## src/rtl/sobel_pkg.sv

```systemverilog
// Shared types and defaults for the Sobel 3x3 window generator.
package sobel_pkg;

    localparam int PIX_W      = 8;
    localparam int DEF_WIDTH  = 240;
    localparam int DEF_HEIGHT = 240;

    typedef logic [PIX_W-1:0] pix_t;
    typedef pix_t [8:0]       win_t;

    typedef enum logic [1:0] {
        FILL,
        STREAM,
        LAST
    } win_state_t;

    // Window slot for row r (0 = top) and column c (0 = left); slot 4 is the centre.
    function automatic int unsigned win_idx(input int unsigned r, input int unsigned c);
        return 3 * r + c;
    endfunction

endpackage

```

## src/rtl/sobel_line_buf.sv

```systemverilog
// One image row of pixel storage: combinational read of the addressed entry,
// write to the same entry at the clock edge, so a same-cycle read returns the old pixel.
module sobel_line_buf
    import sobel_pkg::*;
#(
    parameter int DEPTH = DEF_WIDTH,
    parameter int AW    = $clog2(DEPTH)
) (
    input  logic             i_clk,
    input  logic             i_we,
    input  logic [AW-1:0]    i_addr,
    input  logic [PIX_W-1:0] i_wdata,
    output logic [PIX_W-1:0] o_rdata
);

    pix_t r_mem [DEPTH];

    always_ff @(posedge i_clk) begin
        if (i_we) begin
            r_mem[i_addr] <= i_wdata;
        end
    end

    assign o_rdata = r_mem[i_addr];

endmodule

```

## src/rtl/sobel_window_gen.sv

```systemverilog
// Raster-order pixel stream to 3x3 window stream (valid convolution, no padding).
// Define SOBEL_WIN_PERF_EN to add the frame_cycles performance counter output.
module sobel_window_gen
    import sobel_pkg::*;
#(
    parameter int WIDTH  = DEF_WIDTH,
    parameter int HEIGHT = DEF_HEIGHT
) (
    input  logic        clk,
    input  logic        rst,
    input  logic        in_valid,
    output logic        in_ready,
    input  logic [7:0]  in_pix,
    output logic        out_valid,
    input  logic        out_ready,
    output logic [71:0] out_win,
    output logic [15:0] out_x,
    output logic [15:0] out_y,
    output logic        frame_done
`ifdef SOBEL_WIN_PERF_EN
    ,
    output logic [31:0] frame_cycles
`endif
);

    localparam int LB_AW = $clog2(WIDTH);

    logic [15:0] r_x;
    logic [15:0] r_y;
    logic [15:0] r_out_x;
    logic [15:0] r_out_y;
    logic        r_out_valid;
    logic        r_frame_done;
    win_t        r_win;
    win_state_t  r_state;
    win_state_t  w_state_nxt;

    pix_t [2:0]  r_col0;
    pix_t [2:0]  r_col1;
    pix_t [2:0]  w_col_new;
    win_t        w_win_nxt;

    logic             w_in_acc;
    logic             w_out_acc;
    logic             w_x_last;
    logic             w_y_last;
    logic             w_prod;
    logic             w_frame_end;
    logic [LB_AW-1:0] w_addr;
    pix_t             w_row1;
    pix_t             w_row2;

    assign in_ready    = !r_out_valid || out_ready;
    assign w_in_acc    = in_valid && in_ready;
    assign w_out_acc   = r_out_valid && out_ready;
    assign w_x_last    = (r_x == 16'(WIDTH - 1));
    assign w_y_last    = (r_y == 16'(HEIGHT - 1));
    assign w_prod      = w_in_acc && (r_x >= 16'd2) && (r_y >= 16'd2);
    assign w_frame_end = (r_state == LAST) && w_out_acc;
    assign w_addr      = r_x[LB_AW-1:0];

    // Row y-1 takes the incoming pixel; row y-2 takes what row y-1 held at this column.
    sobel_line_buf #(.DEPTH(WIDTH)) u_lb_row1 (
        .i_clk   (clk),
        .i_we    (w_in_acc),
        .i_addr  (w_addr),
        .i_wdata (in_pix),
        .o_rdata (w_row1)
    );

    sobel_line_buf #(.DEPTH(WIDTH)) u_lb_row2 (
        .i_clk   (clk),
        .i_we    (w_in_acc),
        .i_addr  (w_addr),
        .i_wdata (w_row1),
        .o_rdata (w_row2)
    );

    assign w_col_new = {in_pix, w_row1, w_row2};

    always_comb begin
        w_win_nxt = '0;
        for (int unsigned r = 0; r < 3; r++) begin
            w_win_nxt[win_idx(r, 0)] = r_col0[r];
            w_win_nxt[win_idx(r, 1)] = r_col1[r];
            w_win_nxt[win_idx(r, 2)] = w_col_new[r];
        end
    end

    always_ff @(posedge clk) begin
        if (w_in_acc) begin
            r_col0 <= r_col1;
            r_col1 <= w_col_new;
        end
    end

    always_comb begin
        w_state_nxt = r_state;
        case (r_state)
            FILL:    if (w_in_acc && w_x_last && (r_y == 16'd1)) w_state_nxt = STREAM;
            STREAM:  if (w_in_acc && w_x_last && w_y_last)       w_state_nxt = LAST;
            LAST:    if (w_out_acc)                              w_state_nxt = FILL;
            default: w_state_nxt = FILL;
        endcase
    end

    always_ff @(posedge clk) begin
        if (rst) begin
            r_state      <= FILL;
            r_x          <= '0;
            r_y          <= '0;
            r_out_valid  <= 1'b0;
            r_frame_done <= 1'b0;
            r_win        <= '0;
            r_out_x      <= '0;
            r_out_y      <= '0;
        end else begin
            r_state      <= w_state_nxt;
            r_frame_done <= w_frame_end;
            if (w_in_acc) begin
                if (w_x_last) begin
                    r_x <= '0;
                    r_y <= w_y_last ? '0 : r_y + 16'd1;
                end else begin
                    r_x <= r_x + 16'd1;
                end
            end
            if (w_prod) begin
                r_out_valid <= 1'b1;
                r_win       <= w_win_nxt;
                r_out_x     <= r_x - 16'd1;
                r_out_y     <= r_y - 16'd1;
            end else if (w_out_acc) begin
                r_out_valid <= 1'b0;
            end
        end
    end

    assign out_valid  = r_out_valid;
    assign out_win    = r_win;
    assign out_x      = r_out_x;
    assign out_y      = r_out_y;
    assign frame_done = r_frame_done;

`ifdef SOBEL_WIN_PERF_EN
    logic [31:0] r_cyc_cnt;
    logic        r_cyc_run;
    logic [31:0] r_frame_cycles;

    // r_cyc_cnt holds cycles elapsed since the first accept; +2 adds the current and pulse cycles.
    always_ff @(posedge clk) begin
        if (rst) begin
            r_cyc_cnt      <= '0;
            r_cyc_run      <= 1'b0;
            r_frame_cycles <= '0;
        end else begin
            if (r_cyc_run) begin
                r_cyc_cnt <= r_cyc_cnt + 32'd1;
            end
            if (w_frame_end) begin
                r_frame_cycles <= r_cyc_cnt + 32'd2;
                r_cyc_run      <= 1'b0;
            end
            if (w_in_acc && (r_x == 16'd0) && (r_y == 16'd0)) begin
                r_cyc_cnt <= 32'd1;
                r_cyc_run <= 1'b1;
            end
        end
    end

    assign frame_cycles = r_frame_cycles;
`endif

endmodule

```

## config.mk

```make
export PLATFORM = asap7
export DESIGN_NAME = sobel_window_gen
export DESIGN_NICKNAME = d
export VERILOG_FILES = /design/src/rtl/sobel_pkg.sv /design/src/rtl/sobel_line_buf.sv /design/src/rtl/sobel_window_gen.sv
export SDC_FILE = /design/constraint.sdc
export NUM_CORES = 2
export LEC_CHECK = 0
export BUFFER_PORTS_ARGS = -buffer_cell BUFx2_ASAP7_75t_R
export CORE_AREA = 1 1 67.3 67.5
export CORNER = TC
export CTS_BUF_LIST = BUFx16f_ASAP7_75t_R
export CTS_CLUSTER_DIAMETER = 5
export DETAILED_ROUTE_END_ITERATION = 12
export DIE_AREA = 0 0 68.3 68.5
export PLACE_DENSITY = 0.82
export SLEW_MARGIN = 40
export SYNTH_ARGS = -nofsm -noshare
export SYNTH_HDL_FRONTEND = slang
export SYNTH_SLANG_ARGS = --single-unit
export TNS_END_PERCENT = 30
```

## constraint.sdc

```tcl
# times in ps, capacitances in fF
create_clock -name clk -period 590 [get_ports clk]
set_input_delay 118 -clock clk [delete_from_list [all_inputs] [get_ports clk]]
set_output_delay 118 -clock clk [all_outputs]
set_load 5 [all_outputs]
```

== After elaboration in Yosys (flattened, before gate mapping) ==
Memories as Yosys holds them, arrays and structs flattened. A register that Yosys moved wholly into a read port is not among the register bits.
Index checks and enable logic that the tools add are counted.
Storage, ports and cells
  bits in registers: 188
  memory bits (writable): 3840
  output and inout bits: 107
  word-level logic and storage cells: 66
  memories kept: 2
Cells by class
  add/sub/neg operators: 4
  $lt $le $gt $ge: 2
  equality and inequality tests: 8
  mux-type cells: 14
  reductions and logical operators: 14
Memory list
  u_lb_row1.r_mem: depth 240, width 8, rd ports 1, clocked after memory_dff 1, write ports 1, line sobel_line_buf.sv:16  | pix_t r_mem [DEPTH];
  u_lb_row2.r_mem: depth 240, width 8, rd ports 1, clocked after memory_dff 1, write ports 1, line sobel_line_buf.sv:16
Operators with widths (number)
  adder 16 x 1 -> 16 bit, second input constant: 2
  == test 16 x 8 -> 1 bit, second input constant: 2
  >= comparator 16 x 2 -> 1 bit, second input constant: 2
  2-to-1 mux 16 bit: 2
  2-to-1 mux 8 bit: 4
  subtractor 16 x 1 -> 16 bit, second input constant: 2
  == test 16 x 1 -> 1 bit, second input constant: 1
  logical AND 1 bit: 8
  2-to-1 mux 2 bit: 3
  != test 2 bit, second input constant: 3
  case mux 2 bit (3 select lines): 1
  2-to-1 mux 1 bit: 4
  AND reduction 3 bit: 1
  == test 2 x 1 -> 1 bit, second input constant: 1
  == test 2 bit, second input constant: 1
  logical NOT 2 bit: 1
  AND reduction 2 bit: 1
  nonzero test 2 bit: 1
  logical NOT 1 bit: 1
  logical OR 1 bit: 1

== Depth between registers and ports, before layout ==
  word-level depth: 7
  depth in mapped cells: 15
  depth with buffers taken out: 8

== By module ==
From an unflattened synthesis, not the netlist that was laid out.
Unflattened totals
  cells, all modules: 21745
  area, all modules: 2720.059 µm²
Modules (own cells, without submodules)
  sobel_line_buf: times used 2, cells an instance 10432, area an instance 1301.250 µm², seq. area each 559.872 µm²
  sobel_window_gen: times used 1, cells an instance 881, area an instance 117.559 µm², seq. area each 54.821 µm²

== Worst setup path before layout ==
OpenSTA, ideal clock, no wires.
  path kind: input port to flip-flop
  start: input in_valid
  end: register r_y[15]
  library setup time: 20.7 ps
  arrival: 461.6 ps
  path slack: 107.7 ps
  cell stages on the path: 9
  cell sequence: BUFx2 OAI21x1 OR5x1 OR5x1 OR5x1 OR5x1 OR2x2 XNOR2x2 NOR2x1
Between the ends
  word-level cells in the longest chain between the ends: 2
Ends and longest elaborated chain
  start: declaration: line sobel_window_gen.sv:11  | input logic in_valid,
  logical AND 1 bit: line sobel_window_gen.sv:54  | assign w_in_acc = in_valid && in_ready;
  AND reduction 2 bit (no source line)
  end signal: assignment: line sobel_window_gen.sv:123  | r_y <= w_y_last ? '0 : r_y + 16'd1;
  end: declaration: line sobel_window_gen.sv:29  | logic [15:0] r_y;
Every way passes these cells.
A chain may end at the register's enable or synchronous reset.

==> results.md <==
* Count of routing violations after the opening detailed-route iteration at 5723
* Die Height at 68.50 um
* Worst hold path type: in2reg
* DR pass1 iterations at 8
* Critical path capture point type: flip-flop
* Number of cells in the design after placement at 20920
* Gate family responsible for the most delay along the worst path: compound AO/OA/AOI/OAI gates
* Clock slew seen by the registers of the worst setup and hold paths at 12 ps
* Delay contributed by the slowest stage of the critical path at 75 ps
* Starting Density at 62.67%
* Clock latency reported for the late side of the worst-skew pair at 142 ps
* Wire length of the first global-routing pass at 104700 um
* Seq/Total Area, Yosys at 42.67%
* Hold slack final at 17.82 ps
* Clock tree skew after final layout at 21.27 ps
* Number of global-route vias before repair at 167700
* Routed wirelength normalized by instance count at 3.388 um
* Length of routed wiring on M2 at 22670 um
* Switching share of total power at 26.38%
* Crit path max-delay cell type: DFFHQNx3_ASAP7_75t_R
* Worst-case reg-to-reg path depth at 13
* Most used DFF post-synth: DFFHQNx1_ASAP7_75t_R
* Number of port buffers at 118
* Number of nets in the finished design at 20780
* Pin count of the biggest net entering global routing at 112
* Clock network fraction of design power at 50.3%
* Worst ir drop on vdd at 4801 uV
* List of cells traversed by the critical path: BUFx3 -> BUFx12f -> BUFx12f -> OR2x2 -> OA211x2 -> AOI211x1 -> OA33x2 -> AOI211x1 -> AOI21x1 -> OA222x2 -> BUFx10 -> BUFx6f -> AO21x1
* FMAX at 1597 MHz
* Type of the worst setup path: reg2reg
* Post-route cell area at 2984 sq um
* Remaining global-route overflow at 0
* Total net switching power at 5.792 mW
* Highest metal layer with signal wires: M7
* Area of the mapped netlist at 2758 sq um
* Maximum buffer depth of the clock tree at 4
* Number of remaining DRC errors at 0
* Top library cells by usage in the layout, fill and taps aside: DFFHQNx1_ASAP7_75t_R (4029), AO21x1_ASAP7_75t_R (3493), NOR2x1_ASAP7_75t_R (2612), NAND2x1_ASAP7_75t_R (1968), OA211x2_ASAP7_75t_R (1292)
* Unique masters post-synth at 43
* Slew @ Worst Pin at 214.8 ps
* Critical path peak fanout at 45
* TritonCTS Buffers at 483
* WL M3 at 35070 um
* Antenna diode count at 0
* Gp weighted congestion at 0.6217
* Count of nets left with antenna violations after detail routing at 0
* Most frequent standard cell in the layout excluding fill and tap cells: DFFHQNx1_ASAP7_75t_R
* Max H-tree Level at 5
* Layout overhead on the synthesized area at 8.199%
* Post-Synthesis Cells at 21210
* Detailed Route WL at 74340 um
* Crit path launch type: flip-flop
* Core area at 4401 sq um
* Root cell of the clock tree: BUFx16f_ASAP7_75t_R
* Mapped Nets at 21230
* Endpoint of the lowest-slack register-to-register path: u_lb_row2.r_mem[16][3]
* Number of violations of the max-capacitance limit at 0
* Sequential cell fraction of total power at 38.4%
* Width of the die at 68.30 um
* Synth warn at 1
* Sum of negative setup slack at -22979 ps
* Via density per instance at 8.986
* Flop and latch count out of synthesis at 4036
* Die Footprint at 4679 sq um
* TritonCTS clock tree: done
* Finish-stage setup viols at 1539
* Arrival time of data at the critical path endpoint at 737 ps
* Worst Slack Setup Final at -36.16 ps
* Worst slack at placement at -10.59 ps
* Total cell area at the placement stage at 2736 sq um
* Static Leakage at 3147 nW
* Top-Level Pins at 119
* Power per Cell Area at 7357 nW/um^2
* Comb power frac at 11.3%
* Share of synthesized flip-flops with an asynchronous set or reset at 0%
* Overall global routing resource usage at 18.09%
* Routed via count at 197200
* Count of endpoints failing hold in the final timing report at 0
* Crit path capture: u_lb_row2.r_mem[16][3]
* Number of placement rows at 246
* Sink Count at 4036
* Count of non-filler cells in the finished layout at 21950
* Pint at 16.16 mW
* Unrepaired setup endpoints after global routing: true
* Hold path startpoint: in_pix[5]
* Final-report max-slew violation count at 0
* Stages on the worst setup path at 13
* Crit path time final at 626.2 ps
* Worst Path Required at 701 ps
* Failing checks: negative setup slack
* WL M4 at 13630 um
* Post-synthesis area per instance at 0.1300 sq um
* Detailed placement HPWL at 47670 um
* Relative slew slack at 32.89%
* Setup slack of the worst register-to-register path at -36 ps
* Fin crit share at 106.1%
* Worst path buffer plus inverter count at 5
* Fraction of layout instances using a drive strength above 1 at 30.24%
* Outcome: finished, violations left
## cell type report
type	instances	area, sq um
well taps	740	21.58
fillers	19960	1416
clock inverters	358	45.84
repair buffers	1120	135.8
flip-flops and latches	4036	1177
inverters	1180	52.01
clock buffers	562	180.3
multi-input cells	13950	1372
## power by group through the flow
stage / registers [mW] / clock network (mW) / logic (mW)
2_1_floorplan: 8.63 / 0 / 1.79
3_3_place_gp: 8.64 / 0 / 2.26
3_5_place_dp: 8.64 / 0 / 2.27
4_1_cts: 8.44 / 11.0 / 2.29
5_1_grt: 8.43 / 11.3 / 2.53
6_report: 8.44 / 11.0 / 2.48
## kinds of logic (layout without fill, tap and decap cells)
group / count (synthesis) / count (layout) / synth area share (%)
compound gates: 7156 / 7156 / 28.00
simple gates: 6772 / 6772 / 21.60
flops: 4036 / 4036 / 42.67
buf+inv: 3228 / 3220 / 7.601
xor+xnor: 21 / 21 / 0.1221
## per-stage QoR
stage | power, mW | utilization [%]
floorplan | 10.42 | -
global placement | 10.90 | 62.14
detailed placement | 10.91 | 62.18
CTS | 21.72 | 67.35
global route | 22.25 | 67.81
finish | 21.96 | 67.81
## routing by layer
layer / GRT usage [%] / vias to the layer above
M3: 36.15 / 17320
M1: - / 70490
M2: 41.05 / 107400
M6: 0.1875 / 2
M5: 4.268 / 68
M7: 0 / -
M4: 7.099 / 1942
## how the worst min path moves through the flow
stage,to,slack [ps],cells after the start
final,u_lb_row1.r_mem[76][5],18,2
after global routing,u_lb_row1.r_mem[79][5],9,2
after CTS,u_lb_row1.r_mem[68][2],0.1,2
after detailed placement,u_lb_row1.r_mem[227][7],53,1
after global placement,u_lb_row1.r_mem[227][7],53,1
after floorplan,u_lb_row1.r_mem[231][7],51,1
## timing repair
item,CTS,global route
setup buffers,6,54
endpoints found under the setup margin,255,1733
endpoints found under the hold margin,6,0
gates resized for setup,12,119
gates cloned,1,24
hold buffers,2,0
pin swaps,2,33
## state kept, by name, summed over array words and instances, names as in the netlist, 2 cells and up, named ones only
| register | count |
|---|---|
| out_win | 72 |
| r_state | 2 |
| out_y | 16 |
| u_lb_row1.r_mem | 1920 |
| r_col1 | 24 |
| r_col0 | 24 |
| r_y | 16 |
| u_lb_row2.r_mem | 1920 |
| out_x | 16 |
| r_x | 16 |
## cells in the mapped netlist (all sizes together) (6+ instances only)
master	count	area share, %
AND2	1085	3.4
AND3	242	0.77
AND4	31	0.11
AND5	7	0.030
AO21	3493	11
AO211	6	0.051
AO22	18	0.086
AO221	116	0.61
AO222	23	0.15
AO31	255	2.2
AO32	31	0.13
AO33	11	0.058
AOI21	199	0.84
AOI211	211	1.3
BUF	2048	5.7
DFFHQN	4036	43
INV	1180	1.9
NAND2	1969	6.2
NOR2	2612	8.3
OA21	1124	4.2
OA211	1292	5.5
OA22	20	0.11
OA221	25	0.21
OA31	7	0.056
OA33	59	0.31
OAI21	209	0.88
OAI22	46	0.24
OR2	439	1.4
OR3	229	0.73
OR4	140	0.52
OR5	12	0.051
XNOR2	9	0.052
XOR2	12	0.070
Note: power is estimated with default switching activity, not from simulation.
